**config.mk**
```make
export PLATFORM = ihp-sg13g2
export DESIGN_NAME = memory_writeback_cycle
export DESIGN_NICKNAME = d
export VERILOG_FILES = /design/src/rtl/memory_writeback_cycle.sv
export SDC_FILE = /design/constraint.sdc
export NUM_CORES = 1
export LEC_CHECK = 0
export BUFFER_PORTS_ARGS = -buffer_cell sg13g2_buf_2
export CAP_MARGIN = 25
export CORE_MARGIN = 30
export CORE_UTILIZATION = 39
export DETAILED_ROUTE_END_ITERATION = 8
export GPL_ROUTABILITY_DRIVEN = 1
export GPL_TIMING_DRIVEN = 0
export HOLD_SLACK_MARGIN = 0.08
export PLACE_DENSITY = 0.68
export SYNTH_ARGS = -nofsm -noshare
export SYNTH_HDL_FRONTEND = slang
export SYNTH_SLANG_ARGS = --single-unit
```
**constraint.sdc**
```tcl
create_clock -name clk -period 0.9 [get_ports clk]
set_input_delay 0.135 -clock clk [delete_from_list [all_inputs] [get_ports clk]]
set_output_delay 0.135 -clock clk [all_outputs]
set_load 0.005 [all_outputs]
```
**src/rtl/memory_writeback_cycle.sv**
```systemverilog
// memory_writeback_cycle
//   Back end of the 18-bit pipeline. Takes the M-stage bundle, performs
//   data-memory loads and stores over a req/ack handshake and drives the
//   register-file write port used by decode. A two-state FSM absorbs
//   multi-cycle memory by stalling upstream. A timeout counter aborts
//   accesses that never see an ack.
//
// Ports
//   clk, rst         clock, asynchronous active-low reset
//   valid_m          M stage holds a real instruction
//   RegWriteM        instruction writes a register
//   MemWriteM        store (wins if ResultSrcM is also set)
//   ResultSrcM       1 = load, 0 = ALU result
//   RD_M             destination register
//   ALUResultM       ALU result, low ADDR_W bits form the memory address
//   WriteDataM       store data
//   StallM           upstream must hold the M inputs
//   mem_req/mem_we   memory request / write strobe
//   mem_addr/wdata   latched address and store data
//   mem_rdata/ack    load data (valid with ack) / access complete
//   RegWriteW/RDW    register-file write enable / address
//   ResultW          register-file write data
//   err_o            one-cycle pulse when an access times out
module memory_writeback_cycle #(
    parameter int ADDR_W  = 9,
    parameter int DATA_W  = 18,
    parameter int TIMEOUT = 15
) (
    input  logic              clk,
    input  logic              rst,
    input  logic              valid_m,
    input  logic              RegWriteM,
    input  logic              MemWriteM,
    input  logic              ResultSrcM,
    input  logic [4:0]        RD_M,
    input  logic [DATA_W-1:0] ALUResultM,
    input  logic [DATA_W-1:0] WriteDataM,
    output logic              StallM,
    output logic              mem_req,
    output logic              mem_we,
    output logic [ADDR_W-1:0] mem_addr,
    output logic [DATA_W-1:0] mem_wdata,
    input  logic [DATA_W-1:0] mem_rdata,
    input  logic              mem_ack,
    output logic              RegWriteW,
    output logic [4:0]        RDW,
    output logic [DATA_W-1:0] ResultW,
    output logic              err_o
);

    typedef enum logic {
        IDLE,
        ACCESS
    } state_t;

    state_t      state;
    state_t      state_next;
    logic        memop;
    logic        timeout_hit;
    logic        stall_raw;
    logic [7:0]  count;
    logic        lat_regwrite;
    logic [4:0]  lat_rd;

    assign memop       = valid_m & (MemWriteM | ResultSrcM);
    assign timeout_hit = (count == 8'(TIMEOUT - 1));

    // Reset forces the stall low immediately, even if upstream still
    // presents a memory op while the FSM sits in IDLE.
    assign StallM = rst & stall_raw;

    // State register.
    always_ff @(posedge clk or negedge rst) begin
        if (!rst) begin
            state <= IDLE;
        end else begin
            state <= state_next;
        end
    end

    // Next state and stall. The stall drops in the ack cycle and in the
    // final timeout cycle so upstream advances in step with the writeback.
    always_comb begin
        state_next = state;
        stall_raw  = 1'b0;
        case (state)
            IDLE: begin
                if (memop) begin
                    state_next = ACCESS;
                    stall_raw  = 1'b1;
                end
            end
            ACCESS: begin
                if (mem_ack || timeout_hit) begin
                    state_next = IDLE;
                end else begin
                    stall_raw = 1'b1;
                end
            end
            default: state_next = IDLE;
        endcase
    end

    // Datapath: memory interface registers, the writeback port and the
    // timeout counter. RegWriteW and err_o default low so each is a single
    // cycle pulse.
    always_ff @(posedge clk or negedge rst) begin
        if (!rst) begin
            mem_req      <= 1'b0;
            mem_we       <= 1'b0;
            mem_addr     <= '0;
            mem_wdata    <= '0;
            RegWriteW    <= 1'b0;
            RDW          <= '0;
            ResultW      <= '0;
            err_o        <= 1'b0;
            count        <= '0;
            lat_regwrite <= 1'b0;
            lat_rd       <= '0;
        end else begin
            RegWriteW <= 1'b0;
            err_o     <= 1'b0;
            case (state)
                IDLE: begin
                    if (memop) begin
                        mem_addr     <= ALUResultM[ADDR_W-1:0];
                        mem_wdata    <= WriteDataM;
                        mem_we       <= MemWriteM;
                        lat_regwrite <= RegWriteM;
                        lat_rd       <= RD_M;
                        mem_req      <= 1'b1;
                        count        <= '0;
                    end else if (valid_m) begin
                        RegWriteW <= RegWriteM;
                        RDW       <= RD_M;
                        ResultW   <= ALUResultM;
                    end
                end
                ACCESS: begin
                    if (mem_ack) begin
                        mem_req <= 1'b0;
                        if (!mem_we) begin
                            RegWriteW <= lat_regwrite;
                            RDW       <= lat_rd;
                            ResultW   <= mem_rdata;
                        end
                    end else if (timeout_hit) begin
                        mem_req <= 1'b0;
                        err_o   <= 1'b1;
                    end else begin
                        count <= count + 8'd1;
                    end
                end
                default: mem_req <= 1'b0;
            endcase
        end
    end

endmodule

```
==> results of run 1 <==
==> cell type report <==
cell class              instances  share of cell area [%]
plain buffers                  13                   4.121
multi-input cells             180                   21.23
repair buffers                241                   34.38
flip-flops and latches         69                   35.19
inverters                       7                  0.3952
clock inverters                11                  0.6210
clock buffers                  17                   4.065
==> path summary, 6_finish.rpt <==
| kind | startpoint | endpoint | cells after the start |
|---|---|---|---|
| worst max register to register | state$_DFF_PN0_ | lat_rd[3]$_DFFE_PN0P_ | 10 |
| worst max-delay path | state$_DFF_PN0_ | StallM | 7 |
| worst min register to register | ResultW[4]$_DFFE_PN0P_ | ResultW[4]$_DFFE_PN0P_ | 2 |
| min in group asynchronous | rst | mem_wdata[7]$_DFFE_PN0P_ | 2 |
| max in group asynchronous | rst | ResultW[6]$_DFFE_PN0P_ | 4 |
| worst min-delay path | ALUResultM[15] | ResultW[15]$_DFFE_PN0P_ | 4 |
==> logic make-up after synthesis <==
kind of cell,Yosys count
compound gates,53
flops,69
xor+xnor,5
buf+inv,23
simple gates,88
mux,34
==> through the flow <==
stage | setup TNS (ps) | setup slack (ps) | hold WS, ps | cell area [sq um]
2_1_floorplan | -309.1 | -14.05 | 231.8 | 5617
3_3_place_gp | -28730 | -429.4 | 271.7 | 6706
3_5_place_dp | -41050 | -620.9 | 275.5 | 6902
4_1_cts | -10170 | -338.8 | 91.35 | 9520
5_1_grt | -14330 | -388.1 | 106.2 | 9642
6_report | -12730 | -323.5 | 92.28 | 9642
==> where the power goes <==
group          internal, W  switching [W]  total, W
registers          0.00527       0.000341   0.00561
logic              0.00157        0.00101   0.00257
clock network      0.00137       0.000900   0.00227
==> layer usage <==
layer,vias up,GRT usage [%],part of all wire (%)
Metal1,1513,-,-
Metal2,1351,17.73,57
Metal3,49,10.51,42
Metal4,0,0,1.2
Metal5,-,0,0
==> state kept, by name (all words and copies together) (netlist names) <==
register      count
mem_req           1
state             1
lat_regwrite      1
count             8
RDW               5
ResultW          18
mem_wdata        18
mem_we            1
mem_addr          9
RegWriteW         1
lat_rd            5
err_o             1
==> cell usage in the layout (no fill, tap or decap), drive strengths merged, types with 3 or more instances in the layout <==
cell type	instances
buf	208
dfrbpq	69
dlygate4sd3	63
mux2	34
nand2	30
nor2b	28
a21oi	26
o21ai	23
inv	18
nor2	9
nand2b	3
nand3	3
nand4	3
a22oi	3
xnor2	3
nor3	3
==> cells in the mapped netlist <==
library cell and instances:
nor3_2 1, xnor2_1 3, nand3_1 3, xor2_1 2
mux2_1 34, a22oi_1 3, nand2b_1 3, buf_2 4
nor2b_2 3, a21oi_1 26, nand2_1 30, nor3_1 2
or4_1 1, a221oi_1 1, or3_1 1, nor2_1 9
nand4_1 3, buf_16 1, o21ai_1 23, buf_4 1
buf_8 5, nor2b_1 25, buf_1 5, nor4_1 2
and2_1 2, inv_1 7, and3_1 1, or2_1 2
dfrbpq_1 69
==> timing repair <==
action	CTS	global route
setup buffers	31	12
hold endpoints to repair	59	0
pin swaps	34	7
gates resized for setup	117	26
setup endpoints to repair	83	70
hold buffers	63	0
==> worst register-to-register path, stage by stage, from the launching register on <==
cell      delay [ps]
dfrbpq_2         210
buf_16            80
nor2b_2           60
nor2b_2          120
buf_8             90
buf_8             70
buf_8             60
buf_16            70
buf_16            70
buf_16            70
mux2_1           150
==> impl_metrics.toml, run 1 <==
[setup_path]
critical_path_class = "reg -> out"
cp_top_family = "buffers and inverters"
cp_slowest_stage_delay_ps = 210
required_ps = 760
ff2ff_setup_slack_ps = -260
cp_num_buf_inv = 3
crit_path_start_kind = "flop"
cp.arrival_ps = 1090
cp_cell_sequence = "buf_16, nor2b_2, nor2b_2, buf_8, a21oi_2, nor2b_1, buf_2"
slowest_stage = "dfrbpq_2"
cp-end-kind = "primary output"
crit_top_cell = "nor2b_2"
cp_max_fo = 3

[clock_tree]
clock_sinks = 69
cts.path.max_buffers = 2
cts_root_buf = "buf_4"
h-tree-depth = 4
clk_latency_ps = 330
clk_pin_slew_ps = 30
cts_tree = "built"
cts_inserted_buffers = 17

[logic_synthesis]
yosys.area.top_type = "dfrbpq_1"
synth_comb_area_leader = "simple AND/OR/NAND/NOR gates"
yosys_warnings = 1
synth.avg_cell_area_sq_um = 20.65
mappedNetlistArea_sq_um = 5617
synth_simple_gate_area_share_pct = 13.66
synth_compound_area_share_pct = 8.751
ys_types = 29
synth_mux_area_share_pct = 10.98
syn_nets = 338
syn_inst = 272
synth_top_area_share_pct = 60.18
synth_area_leaders = "dfrbpq_1 60%, mux2_1 11%, a21oi_1 4.2%"
seq_area_frac_synth_pct = 60.18
synth-xor-area-share_pct = 1.292
ys_ff_latch = 69

[floorplan]
dieArea_sq_um = 32410
die_w_microns = 180.0
initial_core_util_pct = 40.11
tap_cells = 0
die_h_microns = 180.0
core_region_area_sq_um = 14010
num_io_pins = 121
rows = 31

[sta]
finalWorstSetupSlack_ps = -323.5
rsz0062_at_grt = "true"
min_period_ps = 1224
slew-limit-headroom_pct = 89.94
slew_viol_final = 0
setup_viol = 69
period_share_pct = 135.9
fmax_ghz = 0.8173
clock_skew_ps = 5.477
drv_fanout = 1
hold_viol = 0
tightest_slew_ps = 252.2

[route]
routed_via_density = 5.414
firstDrtPassIters = 4
ant_nets = 0
wirelength_mm = 16.87
vias = 2913
wire_per_inst_microns = 31.35
drc = 0
metal2_length_mm = 9.561
wl_metal3_mm = 7.096
wl_metal4_microns = 209
drt_iter0_markers = 112

[grt]
grt_pass1_vias = 3146
grt_max_degree = 17
grtUsageTotal_pct = 6.861
grt_pass1_wl_mm = 24.60
antenna_found_initial = 0
overflow = 0

[power]
powerDensity_nw_per_um2 = 1085
power.total_w = 0.01046
leakage_nw = 386.0
peakVddDrop_mv = 22.70

[finish]
drive_above_1_share_pct = 40.52
final_cells = 538
multi_input_area_sq_um = 2047
fin_nets = 595
final_core_util_pct = 68.84
fill_cells = 605
seqCellArea_sq_um = 3393
antennaDiodeCount = 0
area_growth_pct = 71.64

[min_path]
hold_path.class = "in -> reg"

[outcome]
status = "finished, violations left"
violations = "fanout limit, setup timing"

[place]
port_buffers = 120
gp_congestion = 0.5834
dp_hpwl_mm = 11.96
dp_cells = 419

[run]
max_cap_violations = 0
No activity file was read; power rests on OpenSTA's default activity.
==> inputs of run 2 (changes only) <==
--- a/config.mk
+++ b/config.mk
@@ -17,3 +17,4 @@
 export SYNTH_ARGS = -nofsm -noshare
 export SYNTH_HDL_FRONTEND = slang
 export SYNTH_SLANG_ARGS = --single-unit
+export TNS_END_PERCENT = 1
==> run 2 against run 1 <==
The run still ends with fanout limit, setup timing unresolved; first-iteration DRC count is 8.9% higher; worst setup slack hardly changed; die area did not move; largest power group unchanged; maximum frequency about the same; clock skew grew 4.0 ps; sequential cell count is the same.
==> impl_metrics.toml, run 2 (synthesis results as in run 1) <==
[setup_path]
cp_max_fo = 4
crit_path_start_kind = "flop"
cp_cell_sequence = "buf_16, nor2b_2, nor2b_2, buf_8, a21oi_2, nor2b_1, buf_2"
cp_num_buf_inv = 3
slowest_stage = "dfrbpq_2"
cp_slowest_stage_delay_ps = 200
cp-end-kind = "primary output"
cp_top_family = "simple AND/OR/NAND/NOR gates"
critical_path_class = "reg -> out"
required_ps = 760
cp_num_cells = 7
ff2ff_path_depth = 9
crit_top_cell = "nor2b_2"
cp.arrival_ps = 1090

[sta]
clock_skew_ps = 9.510
slew-limit-headroom_pct = 90.53
period_share_pct = 136.0
tightest_slew_ps = 237.6
rsz0062_at_grt = "true"
slew_viol_final = 0
fmax_ghz = 0.8172
whs_ps = 108.4
drv_fanout = 1
hold_viol = 0
finalWorstSetupSlack_ps = -323.7
min_period_ps = 1224
setup_viol = 66

[finish]
antennaDiodeCount = 0
drive_above_1_share_pct = 36.55
final_cell_mix = "129 x buf_2, 63 x dlygate4sd3_1, 62 x dfrbpq_1"
fin_nets = 585
area_growth_pct = 62.76
fill_cells = 644
top_regs = "ResultW: 18 flops, mem_wdata: 18 flops, mem_addr: 9 flops"
final_cell_area_sq_um = 9143
final_common_cell = "buf_2"

[clock_tree]
cts_root_buf = "buf_4"
clk_latency_ps = 340
h-tree-depth = 4
cts_inserted_buffers = 17
clk_pin_slew_ps = 30
clock_sinks = 69
cts.path.max_buffers = 2
cts_tree = "built"

[floorplan]
die_w_microns = 180.0
rows = 31
die_h_microns = 180.0
core_region_area_sq_um = 14010
dieArea_sq_um = 32410
initial_core_util_pct = 40.11
tap_cells = 0
num_io_pins = 121

[min_path]
hold_depth = 4
hold_path.class = "in -> reg"

[route]
ant_nets = 0
wire_per_inst_microns = 31.37
firstDrtPassIters = 4
wirelength_mm = 16.56
drc = 0
drt_iter0_markers = 122
vias = 2892
routed_via_density = 5.477

[grt]
antenna_found_initial = 0
grt_max_degree = 17
grt_pass1_wl_mm = 24.06
grt_pass1_vias = 3090
overflow = 0
grtUsageTotal_pct = 6.743

[power]
leakage_nw = 403.7
powerDensity_nw_per_um2 = 1115
peakVddDrop_mv = 20.56

[place]
placed_area_sq_um = 6902
port_buffers = 120
dp_hpwl_mm = 11.96
gp_congestion = 0.5834

[outcome]
violations = "fanout limit, setup timing"
status = "finished, violations left"

[run]
max_cap_violations = 0
[run 2: layout make-up]
class,count,area (sq um),area share (%)
inverters,7,38.10,0.4167
repair buffers,229,2907,31.79
clock buffers,17,391.9,4.287
multi-input cells,180,1983,21.69
plain buffers,15,370.1,4.048
clock inverters,11,59.88,0.6549
flip-flops and latches,69,3393,37.11
[run 2: layer usage]
layer | wire (microns) | track usage, % | share of wire, % | vias up
Metal5 | 0 | 0 | 0 | -
Metal1 | - | - | - | 1491
Metal2 | 9279 | 17.44 | 56 | 1344
Metal3 | 7044 | 10.31 | 43 | 57
Metal4 | 238 | 0 | 1.4 | 0
[run 2: worst reg2reg max path, stage by stage, from the launching register on]
cell and delay [ps]:
dfrbpq_2 200, buf_16 80, nor2b_2 60, nor2b_2 130, buf_8 90, buf_2 100
buf_2 90, buf_8 70, buf_8 80, mux2_1 170
[run 2: report_power, final]
group / total [W] / internal, W / switching [W]
logic: 0.00235 / 0.00139 / 0.000956
registers: 0.00559 / 0.00527 / 0.000316
clock network: 0.00227 / 0.00137 / 0.000890
[run 2: metrics by stage]
| step | instances | TNS, ps | setup WS, ps | utilization, % | total power (W) |
|---|---|---|---|---|---|
| after floorplan | 272 | -309.1 | -14.05 | - | 0.006326 |
| after global placement | 392 | -28730 | -429.4 | 47.88 | 0.007272 |
| after detailed placement | 419 | -41050 | -620.9 | 49.28 | 0.007387 |
| after CTS | 519 | -8194 | -369.7 | 64.50 | 0.01015 |
| after global routing | 528 | -14290 | -388.2 | 65.28 | 0.01064 |
| final | 528 | -12350 | -323.7 | 65.28 | 0.01020 |
[run 2: what timing repair did]
item,CTS,global route
hold endpoints to repair,59,0
hold buffers,63,0
setup buffers,10,9
gates resized for setup,71,12
setup endpoints to repair,83,69
pin swaps,13,8
gates cloned,0,0
[run 2: worst paths after layout]
check / start / endpoint / slack (ps)
max: state$_DFF_PN0_ / StallM / -320
min: ALUResultM[15] / ResultW[15]$_DFFE_PN0P_ / 110
max reg2reg: state$_DFF_PN0_ / mem_wdata[5]$_DFFE_PN0P_ / -290
min reg2reg: ResultW[13]$_DFFE_PN0P_ / ResultW[13]$_DFFE_PN0P_ / 280
max in group asynchronous: rst / ResultW[6]$_DFFE_PN0P_ / 130
min in group asynchronous: rst / mem_wdata[7]$_DFFE_PN0P_ / 130
==> inputs of run 3 (changes only) <==
--- a/config.mk
+++ b/config.mk
@@ -14,6 +14,7 @@
 export GPL_TIMING_DRIVEN = 0
 export HOLD_SLACK_MARGIN = 0.08
 export PLACE_DENSITY = 0.68
+export SETUP_SLACK_MARGIN = 0.05
 export SYNTH_ARGS = -nofsm -noshare
 export SYNTH_HDL_FRONTEND = slang
 export SYNTH_SLANG_ARGS = --single-unit
==> run 3 against run 2 <==
The run still ends with fanout limit, setup timing unresolved; clock skew shrank 4.4 ps; sequential share of layout area grew 0.19 points; utilization shrank 0.47 points; maximum frequency shrank 4.0%; sequential cell count is the same; cell area shrank 0.71%; global-route usage is essentially flat; die area is the same; first-iteration DRC count grew 5.7%; largest cell class unchanged.
==> impl_metrics.toml, run 3 (synthesis results as in run 1) <==
[setup_path]
cp-end-kind = "flop"
crit_path_start_kind = "flop"
required_ps = 1110
critical_path_class = "reg -> reg"
cp_max_fo = 8
cp.arrival_ps = 1490

[route]
drc = 0
metal2_length_mm = 9.060
wirelength_mm = 16.41
wl_metal3_mm = 7.004
ant_nets = 0
routed_via_density = 5.521
wl_metal4_microns = 341
drt_iter0_markers = 129
vias = 2882
firstDrtPassIters = 4
wire_per_inst_microns = 31.43

[finish]
area_growth_pct = 61.60
final_cells = 522
antennaDiodeCount = 0
fin_nets = 579
drive_above_1_share_pct = 35.25
top_regs = "ResultW: 18 flops, mem_wdata: 18 flops, mem_addr: 9 flops"
final_cell_mix = "127 x buf_2, 66 x dfrbpq_1, 62 x dlygate4sd3_1"
final_common_cell = "buf_2"

[sta]
setup_tns_ps = -16690
fmax_ghz = 0.7845
rsz0062_at_grt = "true"
slew_viol_final = 0
period_share_pct = 141.6
drv_fanout = 1
hold_viol = 0
whs_ps = 78.99
min_period_ps = 1275
tightest_slew_ps = 235.1
slew-limit-headroom_pct = 90.62
clock_skew_ps = 5.144
setup_viol = 67
finalWorstSetupSlack_ps = -374.6

[clock_tree]
cts_tree = "built"
clk_latency_ps = 330
clock_sinks = 69
postCtsHoldBufs = 62
cts_inserted_buffers = 17
cts_root_buf = "buf_4"
h-tree-depth = 4
cts.path.max_buffers = 2
clk_pin_slew_ps = 30

[grt]
grt_pass1_vias = 3076
grt_max_degree = 17
grt_pass1_wl_mm = 24.03
antenna_found_initial = 0
overflow = 0
grtUsageTotal_pct = 6.737

[min_path]
hold_path.class = "in -> reg"

[outcome]
violations = "fanout limit, setup timing"
status = "finished, violations left"

[power]
peakVddDrop_mv = 20.54
leakage_nw = 406.8
powerDensity_nw_per_um2 = 1118

[place]
port_buffers = 120
gp_congestion = 0.5834
dp_cells = 419
dp_hpwl_mm = 11.96
place_ws_ps = -620.9

[floorplan]
num_io_pins = 121
initial_core_util_pct = 40.11
die_w_microns = 180.0
rows = 31
core_region_area_sq_um = 14010
tap_cells = 0
die_h_microns = 180.0
dieArea_sq_um = 32410

[run]
max_cap_violations = 0
[run 3: cell types whose count changed in the layout (fill, tap and decap cells not counted), sizes merged]
cell | before | now
buf | 198 | 193
dlygate4sd3 | 63 | 62
[run 3: worst paths after layout]
check | from | endpoint | slack (ps) | cells after the start
min | mem_ack | RegWriteW$_DFF_PN0_ | 80 | 4
min in group asynchronous | rst | mem_wdata[7]$_DFFE_PN0P_ | 140 | 2
min reg2reg | ResultW[13]$_DFFE_PN0P_ | ResultW[13]$_DFFE_PN0P_ | 280 | 2
max | state$_DFF_PN0_ | mem_wdata[5]$_DFFE_PN0P_ | -370 | 10
max reg2reg | state$_DFF_PN0_ | mem_wdata[5]$_DFFE_PN0P_ | -370 | 10
max in group asynchronous | rst | ResultW[6]$_DFFE_PN0P_ | 120 | 5
[run 3: what timing repair did]
| item | CTS | global route |
|---|---|---|
| resized for setup | 66 | 6 |
| hold endpoints to repair | 59 | 2 |
| setup buffers | 9 | 4 |
| pin swaps | 14 | 7 |
| endpoints found under the setup margin | 84 | 77 |
[run 3: through the flow]
| step | cell area, sq um | power (W) | utilization (%) |
|---|---|---|---|
| detailed placement | 6902 | 0.007387 | 49.28 |
| finish | 9077 | 0.01015 | 64.81 |
| global placement | 6706 | 0.007272 | 47.88 |
| global route | 9077 | 0.01059 | 64.81 |
| CTS | 9019 | 0.01014 | 64.40 |
| floorplan | 5617 | 0.006326 | - |
[run 3: where the power goes]
| group | total, W | internal, W | switching (W) |
|---|---|---|---|
| clock | 0.00227 | 0.00137 | 0.000899 |
| combinational | 0.00228 | 0.00136 | 0.000917 |
| sequential | 0.00559 | 0.00526 | 0.000332 |
| total | 0.0101 | 0.00800 | 0.00215 |
[run 3: final cells by class]
cell class | count | area (sq um)
clock inverters | 11 | 59.88
multi-input cells | 180 | 1972
plain buffers | 16 | 391.9
flip-flops and latches | 69 | 3386
clock buffers | 17 | 391.9
repair buffers | 222 | 2838
inverters | 7 | 38.10
fillers | 647 | 4928
[run 3: worst max-delay path, cell delays in order (launching register included)]
cell and delay [ps]:
dfrbpq_1 180, buf_8 80, buf_16 70, nor2b_2 60, nor2b_2 130, buf_8 90, buf_1 120, buf_2 110
buf_8 70, buf_8 80, mux2_1 170
[run 3: per-layer routing]
metal	vias up	global-route usage, %	part of all wire, %
Metal1	1481	-	-
Metal2	1343	17.43	55
Metal3	58	10.30	43
Metal4	0	0	2.1
Metal5	-	0	0
